<file path="src/rtl/uart_tx_engine.sv">
// uart_tx_engine: buffered UART transmitter with FIFO, runtime frame format, break and flush
module uart_tx_engine #(
  parameter int FIFO_DEPTH = 16,
  parameter int DATA_WIDTH = 8
) (
  input  logic                          uart_clk,
  input  logic                          uart_rst,
  input  logic [DATA_WIDTH-1:0]         wr_data,
  input  logic                          wr_en,
  output logic                          wr_full,
  output logic                          wr_overflow,
  input  logic                          fifo_flush,
  input  logic [3:0]                    cfg_data_len,
  input  logic                          cfg_parity_en,
  input  logic                          cfg_parity_odd,
  input  logic                          cfg_stop2,
  input  logic                          cfg_break,
  input  logic                          baud_tick,
  output logic                          tx_serial,
  output logic                          tx_active,
  output logic                          tx_empty,
  output logic [$clog2(FIFO_DEPTH):0]   tx_level,
  output logic                          tx_done
);
  localparam int AW = $clog2(FIFO_DEPTH);
  localparam int LW = AW + 1;
  localparam logic [2:0] IDLE = 3'd0, START = 3'd1, DATA = 3'd2, PARITY = 3'd3, STOP = 3'd4, BREAK = 3'd5;
  logic [DATA_WIDTH-1:0] mem [FIFO_DEPTH];
  logic [AW-1:0] wr_ptr, rd_ptr;
  logic [AW:0] count;
  logic [2:0] state;
  logic [DATA_WIDTH-1:0] shreg, head, mask;
  logic [3:0] len_c, len_q, bit_cnt;
  logic par_en_q, par_bit, stop2_q, stop_more;
  logic frame_end, pop, push;
  assign wr_full = count == LW'(FIFO_DEPTH);
  assign tx_empty = count == '0;
  assign tx_level = count;
  assign tx_active = state != IDLE;
  assign head = mem[rd_ptr];
  assign len_c = cfg_data_len < 4'd5 ? 4'd5 : cfg_data_len > 4'(DATA_WIDTH) ? 4'(DATA_WIDTH) : cfg_data_len;
  assign mask = DATA_WIDTH'((32'd1 << len_c) - 32'd1);
  assign frame_end = baud_tick && state == STOP && !stop_more;
  assign pop = (frame_end || (baud_tick && state == IDLE)) && !cfg_break && !tx_empty;
  assign push = wr_en && !wr_full && !fifo_flush;
  always_ff @(posedge uart_clk)
    if (push) mem[wr_ptr] <= wr_data;
  always_ff @(posedge uart_clk) begin
    wr_overflow <= !uart_rst && wr_en && wr_full && !fifo_flush;
    if (uart_rst || fifo_flush) begin
      wr_ptr <= '0;
      rd_ptr <= '0;
      count <= '0;
    end else begin
      wr_ptr <= wr_ptr + AW'(push);
      rd_ptr <= rd_ptr + AW'(pop);
      count <= count + LW'(push) - LW'(pop);
    end
  end
  // Frame format is captured at pop so config changes never corrupt a frame on the wire
  always_ff @(posedge uart_clk) begin
    if (uart_rst) begin
      state <= IDLE;
      tx_serial <= 1'b1;
      tx_done <= 1'b0;
      shreg <= '0;
      len_q <= 4'd5;
      bit_cnt <= '0;
      par_en_q <= 1'b0;
      par_bit <= 1'b0;
      stop2_q <= 1'b0;
      stop_more <= 1'b0;
    end else begin
      tx_done <= frame_end;
      if (pop) begin
        shreg <= head & mask;
        len_q <= len_c;
        par_en_q <= cfg_parity_en;
        par_bit <= ^(head & mask) ^ cfg_parity_odd;
        stop2_q <= cfg_stop2;
      end
      if (baud_tick)
        case (state)
          IDLE, STOP:
            if (state == STOP && stop_more) begin
              stop_more <= 1'b0;
              tx_serial <= 1'b1;
            end else begin
              state <= cfg_break ? BREAK : pop ? START : IDLE;
              tx_serial <= !(cfg_break || pop);
            end
          START: begin
            state <= DATA;
            tx_serial <= shreg[0];
            shreg <= shreg >> 1;
            bit_cnt <= 4'd1;
          end
          DATA:
            if (bit_cnt == len_q) begin
              state <= par_en_q ? PARITY : STOP;
              tx_serial <= par_en_q ? par_bit : 1'b1;
              stop_more <= stop2_q;
            end else begin
              tx_serial <= shreg[0];
              shreg <= shreg >> 1;
              bit_cnt <= bit_cnt + 4'd1;
            end
          PARITY: begin
            state <= STOP;
            tx_serial <= 1'b1;
            stop_more <= stop2_q;
          end
          BREAK:
            if (!cfg_break) begin
              state <= IDLE;
              tx_serial <= 1'b1;
            end
          default: begin
            state <= IDLE;
            tx_serial <= 1'b1;
          end
        endcase
    end
  end
endmodule

</file>
<file path="config.mk">
export PLATFORM = asap7
export DESIGN_NAME = uart_tx_engine
export DESIGN_NICKNAME = d
export VERILOG_FILES = /design/src/rtl/uart_tx_engine.sv
export SDC_FILE = /design/constraint.sdc
export NUM_CORES = 1
export LEC_CHECK = 0
export ABC_AREA = 0
export BUFFER_PORTS_ARGS = -buffer_cell BUFx2_ASAP7_75t_R
export CAP_MARGIN = 20
export CORE_UTILIZATION = 40
export CORNER = TC
export DETAILED_ROUTE_END_ITERATION = 8
export PLACE_DENSITY = 0.64
export SETUP_SLACK_MARGIN = 50.0
export SLEW_MARGIN = 20
export SYNTH_ARGS = -nofsm -noshare
export SYNTH_HDL_FRONTEND = slang
export SYNTH_SLANG_ARGS = --single-unit
</file>
<file path="constraint.sdc">
# times in ps, capacitances in fF
create_clock -name uart_clk -period 1010 [get_ports uart_clk]
set_input_delay 202 -clock uart_clk [delete_from_list [all_inputs] [get_ports uart_clk]]
set_output_delay 202 -clock uart_clk [all_outputs]
set_load 0.5 [all_outputs]
</file>
* After elaboration in Yosys (flattened, before gate mapping)
Memories as Yosys holds them, arrays and structs flattened. A register that Yosys moved wholly into a read port is not among the register bits.
Index checks and enable logic that the tools add are counted.
** Operators by class
- $add $sub $neg :: 6
- $mul :: 0
- Div/mod/pow operators :: 0
- $lt $le $gt $ge :: 2
- Equality and inequality tests :: 12
- Shift operators :: 1
- Mux-type cells :: 26
- Bitwise gates (word level) :: 2
- Reduce and logical (&&, ||, !) cells :: 32
** Operators with widths (number)
- $mux 8 :: 3
- $mux 4 :: 4
- $pmux 8 s2 :: 1
- $mux 3 :: 5
- $pmux 3 s5 :: 1
- $logic_and 1x1->1 :: 11
- $ne 2x2->1 const B :: 5
- $mux 1 :: 9
- $add 4x1->4 :: 2
- $and 8x8->8 :: 1
- $pmux 4 s2 :: 1
- $reduce_and 4->1 :: 2
- $reduce_xor 8->1 :: 1
- $shl 1x4->8 const A :: 1
- $sub 8x1->8 const B :: 1
- $logic_not 1->1 :: 7
- $eq 3x2->1 const B :: 2
- $eq 3x3->1 const B :: 2
- $reduce_bool 3->1 :: 2
- $add 5x1->5 :: 1
- $eq 5x5->1 const B :: 1
- $logic_not 5->1 :: 1
- $sub 5x1->5 :: 1
- $add 4x1->4 const B :: 1
- 13 further kinds :: 15
** Storage, ports and cells
- Register bits after elaboration :: 39
- Bits in latches :: 0
- Memory bits (writable) :: 128
- Bits in read-only memories :: 0
- Input port bits :: 21
- Output and inout port bits :: 11
- Word-level logic and storage cells :: 96
- Memories :: 1
** Memory list
- mem :: depth 16, bits a word 8, read ports 1, clocked after Yosys merged registers in 1, write ports 1, RTL line 28 : logic [DATA_WIDTH-1:0] mem [FIFO_DEPTH];

* Longest topological paths before layout
Gate-level depths: netlist (run 1).
- Depth after elaboration :: 10
- Depth in mapped cells :: 12

* Worst setup path before layout (run 1)
Ideal clock, no wire load.
- Kind :: in2reg
- From :: in baud_tick
- To :: reg count[4], in the netlist tx_level[4]
- Setup time :: 17.2 ps
- Arrival time :: 485.7 ps
- Data required time :: 992.8 ps
- Path slack :: 507.1 ps
- Cell stages on the path :: 11
- Path buffers :: 1
- Path through :: BUFx2 AND3x1 AND3x1 AND2x2 INVx1 AO21x1 FAx1 NOR2x1 AO21x1 XNOR2x2 AND2x2
** Between the ends
- Cells in the longest elaborated chain, start to end :: 6
** RTL lines
- from (decl) :: RTL line 18 : input logic baud_tick,
- $logic_and 1x1->1 (2 in a row) :: RTL line 43 : assign frame_end = baud_tick && state == STOP && !stop_more;
- $logic_or 1x1->1 * :: RTL line 44 : assign pop = (frame_end || (baud_tick && state == IDLE)) && !cfg_break && !tx_empty;
- $logic_and 1x1->1 * (2 in a row) :: RTL line 44
- $sub 5x1->5 * :: RTL line 57 : count <= count + LW'(push) - LW'(pop);
- to (signal assigned) :: RTL line 57
- to (decl) :: RTL line 30 : logic [AW:0] count;
Every way passes the cells marked *; elsewhere a longest branch is shown, timed or not.
A chain may end at the register's enable or synchronous reset.

==> results of run 1 <==
## per-stage QoR
step                hold WS, ps  total power [mW]
floorplan                 53.53            0.2649
global placement          54.84            0.2708
detailed placement        55.41            0.2710
CTS                       56.14            0.4420
global route              58.82            0.4501
finish                    56.39            0.4403
## synthesized netlist by cell type
master	number
INVx2	1
AOI21x1	7
OR3x1	31
AO221x1	4
NOR2x1	21
AND3x1	22
BUFx3	19
DFFHQNx1	167
AND4x1	2
XNOR2x1	6
OAI21x1	4
XOR2x1	1
AOI211x1	1
FAx1	1
AND2x2	27
NAND2x1	210
INVx1	87
OR4x1	4
OR2x2	5
BUFx2	37
OA21x2	144
AO21x1	44
XNOR2x2	10
OA22x2	1
XOR2x2	4
OA211x2	61
NOR3x1	1
AO33x2	6
BUFx4f	6
NAND3x1	1
BUFx12f	2
OA33x2	5
AO32x1	2
BUFx6f	3
AND5x1	1
## cell families (layout without fill, tap and decap cells)
logic type               Yosys count  in the layout
AND/OR/NAND/NOR                  325            325
AO/OA/AOI/OAI                    279            279
flip-flops                       167            167
buffers and inverters            155            155
XOR/XNOR                          21             21
adder cells (fa/ha/maj)            1              1
## per-layer routing
layer | wire length [um] | part of all wire | vias to the layer above
M1 | - | - | 3120
M2 | 1045 | 0.44 | 4441
M3 | 1117 | 0.47 | 366
M4 | 164 | 0.069 | 29
M5 | 33 | 0.014 | 0
M6 | 0 | 0 | 0
M7 | 0 | 0 | -
## cells in the final DEF (no fill, tap or decap), drive strengths merged, types with 2 or more instances in the layout
cell,n
NAND2,210
DFFHQN,167
OA21,144
INV,97
OA211,61
BUF,55
AO21,44
OR3,31
AND2,27
AND3,22
NOR2,21
XNOR2,16
AOI21,7
AO33,6
OA33,5
OR2,5
XOR2,5
OR4,4
AO221,4
OAI21,4
CKINVDC,3
AO32,2
AND4,2
## area by class of cell
type | count | area (sq um)
flip-flops and latches | 167 | 48.73
inverters | 88 | 3.864
clock inverters | 12 | 1.939
clock buffers | 20 | 4.039
fillers | 1472 | 172.0
well taps | 128 | 3.732
repair buffers | 35 | 3.135
multi-input cells | 626 | 62.05
## registers in the layout (all words and copies together) (netlist names), 3 cells and up
name	flops
shreg	8
state	3
bit_cnt	4
len_q	4
wr_ptr	4
rd_ptr	4
mem	128
tx_level	5
## critical path, stage by stage, from the launching register on
cell and delay [ps]:
DFFHQNx1 147, INVx1 123, OA211x2 84, OA33x2 39
OA211x2 41, XNOR2x1 25, XNOR2x1 25, XNOR2x1 25
XNOR2x1 23, AOI21x1 12
## report_power, final
part	total [mW]	switching (mW)	internal (mW)
combinational	0.0509	0.0231	0.0278
sequential	0.213	0.00587	0.207
clock	0.176	0.0856	0.0906
## worst max-delay path by stage
stage,startpoint,to,slack (ps),cells past startpoint
finish,rd_ptr[1]$_SDFF_PP0_,par_bit$_SDFFE_PP0P_,438,9
global route,rd_ptr[1]$_SDFF_PP0_,par_bit$_SDFFE_PP0P_,418,9
CTS,rd_ptr[1]$_SDFF_PP0_,par_bit$_SDFFE_PP0P_,443,9
detailed placement,baud_tick,tx_level[4]$_SDFF_PP0_,409,11
global placement,baud_tick,tx_level[4]$_SDFF_PP0_,410,11
floorplan,baud_tick,tx_level[4]$_SDFF_PP0_,507,11
==> impl_metrics.yaml, run 1 <==
drt:
  num_vias: 7956
  drt-total-wl_mm: 2.361
  wl_per_cell_um: 2.194
  drt_iter0_markers: 220
  ant_nets: 0
  drcViolationCount: 0
  via_per_inst: 7.394
  first_pass_iters: 4
cells_and_area:
  diodes: 0
  area_growth_pct: 5.681
  finalNonFillerCells: 1076
  drive_gt1_frac: 0.3502
  nNetsFinal: 957
  postLayoutCellArea_sq_um: 127.5
  final_util: 0.4256
die:
  start_util: 0.4027
  pin_count: 32
  dieHeight_um: 19.37
  die-area_sq_um: 375.0
  fp.coreArea_sq_um: 299.5
  row_count: 64
  die_width_um: 19.37
synthesis:
  synth.avg_cell_area_sq_um: 0.1273
  ys_ff_latch: 167
  synth_top_area_share: 0.4037
  synth_compound_area_frac: 0.2461
  ys.warnings.count: 1
  yosysTopAreaCell: "DFFHQNx1"
  netlist_area_sq_um: 120.6
  synth_cells: 948
  yosys.area_share.simple: 0.2379
  ys_top_cells_by_area: "DFFHQNx1, NAND2x1, OA21x2, OA211x2, AO21x1"
  seq_area_frac_synth: 0.4037
  synth-xor-area-share: 0.02876
  yosys.area_share.adder: 0.001692
  synth_nets: 970
  ys_types: 35
  synth_comb_area_leader: "compound AO/OA/AOI/OAI gates"
sta:
  worst_slew_pin_slew_ps: 236.4
  drv_slew: 0
  max_slew_margin: 0.2613
  finalSetupViolCount: 0
  period_minus_slack_ps: 571.6
  fmax_mhz: 1749
  setup_ws_ps: 438.4
  hold_violations: 0
  finalCritPeriodShare: 0.5660
  rsz0062_at_grt: "no"
  tns_ps: 0
  finClkSkew_ps: 8.889
critical_path:
  crit_type: "flop to flop"
  r2r-start: "rd_ptr[1]$_SDFF_PP0_"
  start_kind: "flop"
  reg2reg_slack_ps: 438
  cp.arrival_ps: 640
  worstPathMaxFanout: 33
  reg2reg_to: "par_bit$_SDFFE_PP0P_"
  required_ps: 1078
  rr_worst_depth: 9
  worstSetupEndpointType: "flop"
cts:
  cts_hold_buf: 0
  cts_root_buf: "BUFx4"
  clock-sinks: 167
  cts_resized: 0
  clk_transition_reported_paths_ps: 17
  insertion_delay_ps: 90
  numCtsBuffers: 17
  cts_setup_buffers: 0
  cts_buffer_depth: 2
  cts_tree: "done"
  htreeDepth: 4
run_status:
  status: "completed"
placed_design:
  place_area_sq_um: 120.9
  numPortBuffers: 31
  dpl.cell_count: 1042
  gp_congestion: 0.5560
  dp_hpwl_mm: 1.535
  dpl_worst_slack_ps: 408.5
min_path:
  hold_path_depth: 1
  min_from: "mem[4][0]$_DFFE_PP_"
  min_to: "mem[4][0]$_DFFE_PP_"
  hold_path_class: "flop to flop"
global_routing:
  gr-total-overflow: 0
  grt_usage: 0.07847
  grt_most_used_layer: "M2"
  grt_pass1_wl_mm: 3.665
  grt_pass1_vias: 6992
  grt_use_m3: 0.1525
  gr-usage-m4: 0.01782
  grt_max_degree: 68
  use_m2: 0.1966
run:
  maxCapViolations: 0
power:
  peakVddDrop_uv: 1570
  p_leak_nw: 126.6
  power_density_mw_per_mm2: 3454
Power figures use the tool's default switching activity.
==> inputs of run 2 (changes only) <==
Settings changed: ABC_AREA 0 to 1, PLACE_DENSITY 0.64 to 0.66.
Clock period 1010 ps to 460 ps, I/O delays scaled along.
==> impl_metrics.yaml, run 2 <==
run_status:
  status: "completed"
drt:
  ant_nets: 0
  num_vias: 8092
  m4_length_um: 167
  first_pass_iters: 5
  drt-total-wl_mm: 2.364
  drt_iter0_markers: 142
  wl_per_cell_um: 2.109
  wl_m3_mm: 1.098
  drcViolationCount: 0
  wl_m2_mm: 1.069
  via_per_inst: 7.219
sta:
  max_slew_margin: 0.4697
  fin_hold_ws_ps: 22.97
  finClkSkew_ps: 6.025
  hold_violations: 0
  tns_ps: 0
  setup_ws_ps: 72.62
  worst_slew_pin_slew_ps: 169.7
  finalCritPeriodShare: 0.8421
  period_minus_slack_ps: 387.4
  finalSetupViolCount: 0
  rsz0062_at_grt: "no"
  fmax_mhz: 2581
  drv_slew: 0
cts:
  clk_transition_reported_paths_ps: 18
  cts_buffer_depth: 2
  numCtsBuffers: 17
  cts_hold_buf: 0
  cts_setup_buffers: 0
  clock-sinks: 167
  cts_root_buf: "BUFx4"
  insertion_delay_ps: 87
  cts_resized: 0
  cts_tree: "done"
  htreeDepth: 4
cells_and_area:
  layout_common_cells: "NAND2x1, DFFHQNx1, OA21x2, AO21x1, INVx1"
  final_common_cell: "NAND2x1"
  finalNonFillerCells: 1121
  drive_gt1_frac: 0.2765
  final_util: 0.4252
  regMostFlops: "mem"
  nNetsFinal: 1001
  diodes: 0
  num-fill-cells: 1527
  area_growth_pct: 4.979
  multi_input_area_sq_um: 66.69
  largest_register_ff_count: 128
  postLayoutCellArea_sq_um: 132.2
  regArea_sq_um: 48.71
critical_path:
  start_kind: "flop"
  worstSetupEndpointType: "flop"
  reg2reg_to: "mem[3][6]$_DFFE_PP_"
  crit_type: "flop to flop"
  worstPathMaxFanout: 16
  critPathLaunch: "tx_level[2]$_SDFF_PP0_"
  rr_worst_depth: 8
  reg2reg_slack_ps: 73
  cp.arrival_ps: 459
  required_ps: 532
  r2r-start: "tx_level[2]$_SDFF_PP0_"
synthesis:
  ys_ff_latch: 167
  seq_area_frac_synth: 0.3868
  netlist_area_sq_um: 125.9
  synth_top_area_share: 0.3868
  synth_ff_type: "DFFHQNx1"
  yosysTopAreaCell: "DFFHQNx1"
  synth_nets: 1003
  async_flop_share: 0
  synth.avg_cell_area_sq_um: 0.1284
  netlist_top_cells_count: "NAND2x1, DFFHQNx1, OA21x2"
  yosysMostFrequentCell: "NAND2x1"
  ys.warnings.count: 1
  synth_cells: 981
  ys_types: 40
  ys_top_cells_by_area: "DFFHQNx1, NAND2x1, OA21x2, AO21x1, AOI21x1"
placed_design:
  numPortBuffers: 31
  dp_hpwl_mm: 1.525
  dpl_worst_slack_ps: 54.36
  place_area_sq_um: 126.4
  dpl.cell_count: 1090
  gp_congestion: 0.5473
run:
  maxCapViolations: 0
power:
  fin_total_pwr_uw: 963.6
  power_density_mw_per_mm2: 7290
  intPower_uw: 720.5
  seqPwrFrac: 0.477
  peakVddDrop_uv: 2663
  power_frac_clock: 0.418
  switching_share: 0.2521
  p_leak_nw: 132.1
  p_switching_uw: 242.9
  combPwrFrac: 0.105
die:
  pin_count: 32
  die-area_sq_um: 389.7
  row_count: 65
  start_util: 0.4051
  die_width_um: 19.74
  dieHeight_um: 19.74
  fp.coreArea_sq_um: 310.8
min_path:
  hold_path_class: "input port to flop"
  hold_path_depth: 2
  min_from: "wr_en"
  min_to: "wr_overflow$_DFF_P_"
global_routing:
  grt_usage: 0.07566
  grt_pass1_vias: 7277
  grt_max_degree: 83
  grt_pass1_wl_mm: 3.738
  gr-total-overflow: 0
run 2: cell types whose count changed after synthesis, sizes merged, moves of 9 or more:
cell / delta
XNOR2: -10
AOI221: +9
OA211: -56
NAND2: -34
AOI21: +49
NOR2: +41
OR3: -16
AO21: +55
OAI21: +26
run 2: worst max-delay path by stage:
| stage | endpoint | cells after the start | slack, ps |
|---|---|---|---|
| after floorplan | tx_level[4]$_SDFF_PP0_ | 13 | 99 |
| after global placement | tx_level[4]$_SDFF_PP0_ | 13 | 63 |
| after detailed placement | tx_level[4]$_SDFF_PP0_ | 13 | 54 |
| after CTS | tx_level[4]$_SDFF_PP0_ | 13 | 57 |
| after global routing | par_bit$_SDFFE_PP0P_ | 12 | 55 |
| final | mem[3][6]$_DFFE_PP_ | 8 | 73 |
run 2: power by group through the flow:
stage | clock network [mW] | registers, mW | logic, mW
3_3_place_gp | 0 | 0.475 | 0.101
2_1_floorplan | 0 | 0.474 | 0.0882
4_1_cts | 0.406 | 0.460 | 0.102
6_report | 0.403 | 0.460 | 0.101
5_1_grt | 0.417 | 0.460 | 0.107
3_5_place_dp | 0 | 0.475 | 0.101
run 2: layer usage:
layer / global-route usage / vias to the layer above / share of wire
M2: 0.1911 / 4516 / 0.45
M6: 0 / 0 / 0
M4: 0.01683 / 21 / 0.071
M1: - / 3225 / -
M5: 0.01516 / 0 / 0.012
M3: 0.1451 / 330 / 0.46
M7: 0 / - / 0
run 2: cell type report:
class | instances | share of cell area
Tap cell | 130 | 0.02868
Inverter | 82 | 0.02780
Clock inverter | 9 | 0.008824
Multi-Input combinational cell | 667 | 0.5045
Clock buffer | 22 | 0.03508
Timing Repair Buffer | 44 | 0.02658
Sequential cell | 167 | 0.3685
run 2: logic make-up (layout without fill, tap and decap cells):
family                     after synthesis  after routing  synth area share
adders and majority gates                1              1          0.001621
AOI/OAI and AO/OA                      349            349            0.2918
xor gates and xnor gates                10             10           0.01297
DFF                                    167            167            0.3868
buffers and inverters                  147            157           0.08372
and+or+nand+nor                        307            307            0.2231
run 2: worst max-delay path: stages (launching register included):
cell,delay [ps]
DFFHQNx1,75
AND2x4,35
INVx3,9
OR3x1,18
AND3x2,45
AND3x1,76
NAND2x2,55
NAND2x1,24
OA21x2,24
==> inputs of run 3 (changes only) <==
Clock period 460 ps to 337 ps, I/O delays scaled along.
==> impl_metrics.yaml, run 3 (synthesis gave the netlist of run 2 again) <==
run_status:
  status: "completed"
critical_path:
  r2r-start: "rd_ptr[1]$_SDFF_PP0_"
  cp.arrival_ps: 406
  reg2reg_to: "par_bit$_SDFFE_PP0P_"
  cp_slowest_cell: "DFFHQNx1"
  worstPathCellList: "INVx2, BUFx12f, AOI21x1, OAI21x1, NAND2x1, INVx1, NOR2x1, OAI21x1, NAND3x1, NAND2x1, BUFx3, NOR2x1, OAI21x1, AOI21x1"
  worstPathMaxFanout: 22
  crit_top_cell: "OAI21x1"
  critPathLaunch: "rd_ptr[1]$_SDFF_PP0_"
  start_kind: "flop"
  crit_type: "flop to flop"
  reg2reg_slack_ps: 5
  path_buf_inv: 4
  worstSetupEndpointType: "flop"
  required_ps: 411
  cp_slowest_stage_delay_ps: 64
  cpLargestDelayFamily: "simple AND/OR/NAND/NOR gates"
  rr_worst_depth: 14
min_path:
  hold_path_class: "input port to flop"
  hold_path_depth: 2
  min_from: "cfg_stop2"
  min_to: "stop2_q$_SDFFE_PP0P_"
cells_and_area:
  largest_register_ff_count: 128
  regMostFlops: "mem"
  diodes: 0
  nNetsFinal: 1117
  postLayoutCellArea_sq_um: 153.6
  layout_common_cells: "DFFHQNx1, OA21x2, NAND2x1, AO21x1, NAND2x2"
  drive_gt1_frac: 0.4331
  area_growth_pct: 21.97
  final_common_cell: "DFFHQNx1"
sta:
  rsz0062_at_grt: "yes"
  tns_ps: 0
  worst_slew_pin_slew_ps: 125.4
  period_minus_slack_ps: 331.7
  fmax_mhz: 3015
  drv_slew: 0
  max_slew_margin: 0.6081
  finalCritPeriodShare: 0.9842
  finalSetupViolCount: 0
  finClkSkew_ps: 6.942
  hold_violations: 0
cts:
  insertion_delay_ps: 88
  clk_transition_reported_paths_ps: 16
  cts_buffer_depth: 2
  clock-sinks: 167
  htreeDepth: 4
  numCtsBuffers: 17
  cts_root_buf: "BUFx4"
  cts_tree: "done"
placed_design:
  place_area_sq_um: 131.7
  gp_congestion: 0.5560
  dp_hpwl_mm: 1.641
  numPortBuffers: 31
power:
  p_leak_nw: 180.3
  power_density_mw_per_mm2: 8652
  peakVddDrop_uv: 3698
drt:
  wl_m2_mm: 1.158
  drt-total-wl_mm: 3.004
  num_vias: 9008
  drt_iter0_markers: 220
  via_per_inst: 7.288
  first_pass_iters: 4
  routed.top_layer: "M5"
  wl_per_cell_um: 2.430
  drcViolationCount: 0
  ant_nets: 0
  wl_m3_mm: 1.500
  m4_length_um: 303
die:
  start_util: 0.4051
  dieHeight_um: 19.74
  die-area_sq_um: 389.7
  die_width_um: 19.74
  pin_count: 32
  row_count: 65
  fp.coreArea_sq_um: 310.8
run:
  maxCapViolations: 0
global_routing:
  grt_pass1_wl_mm: 4.438
  grt_max_degree: 23
  grt_usage: 0.09382
  grt_pass1_vias: 8032
  gr-total-overflow: 0
[run 3: worst reg2reg max path: stages, from the launching register on]
cell,delay [ps]
DFFHQNx1,64
INVx2,18
BUFx12f,24
AOI21x1,38
OAI21x1,16
NAND2x1,21
INVx1,13
NOR2x1,19
OAI21x1,14
NAND3x1,21
NAND2x1,18
BUFx3,22
NOR2x1,10
OAI21x1,11
AOI21x1,12
[run 3: worst max-delay path by stage]
stage	slack, ps	depth (start not counted)	endpoint
after global routing	-5	13	tx_level[4]$_SDFF_PP0_
after floorplan	-14	12	tx_level[4]$_SDFF_PP0_
after global placement	-3	13	tx_level[4]$_SDFF_PP0_
after CTS	11	12	tx_level[4]$_SDFF_PP0_
after detailed placement	-7	13	tx_level[4]$_SDFF_PP0_
final	5	14	par_bit$_SDFFE_PP0P_
[run 3: layout make-up]
cell class              instances  area, sq um
clock buffers                  22        4.447
well taps                     130        3.791
multi-input cells             672        72.36
flip-flops and latches        167        48.71
repair buffers                155        19.36
inverters                      82        3.980
clock inverters                 8       0.9185
fillers                      1486        157.3
[run 3: metrics by stage]
| stage | hold slack [ps] | std cells | util | power (mW) | setup WS (ps) |
|---|---|---|---|---|---|
| final | 13.67 | 1236 | 0.4940 | 1.329 | 5.319 |
| after global routing | 7.502 | 1236 | 0.4940 | 1.355 | -4.789 |
| after CTS | 9.620 | 1205 | 0.4684 | 1.313 | 10.52 |
| after detailed placement | 58.20 | 1128 | 0.4236 | 0.7986 | -7.139 |
| after global placement | 59.38 | 1128 | 0.4236 | 0.7975 | -2.912 |
| after floorplan | 55.98 | 981 | - | 0.7699 | -14.04 |
[run 3: timing repair]
item / 4_1_cts / 5_1_grt
setup buffers: 31 / 25
endpoints found under the setup margin: 156 / 156
resized for setup: 54 / 112
endpoints found under the hold margin: 1 / 0
cloned: 15 / 6
pin swaps: 40 / 36
hold buffers: 1 / 0
[run 3: per-layer routing]
| metal | vias to the layer above | global-route usage |
|---|---|---|
| M7 | - | 0 |
| M4 | 40 | 0.02469 |
| M1 | 3461 | - |
| M5 | 0 | 0.01600 |
| M2 | 4999 | 0.2212 |
| M3 | 508 | 0.1921 |
| M6 | 0 | 0 |
[run 3: power breakdown]
part | internal [mW] | switching (mW)
Clock | 0.284 | 0.233
Combinational | 0.0957 | 0.0859
Sequential | 0.615 | 0.0144
Total | 0.995 | 0.333
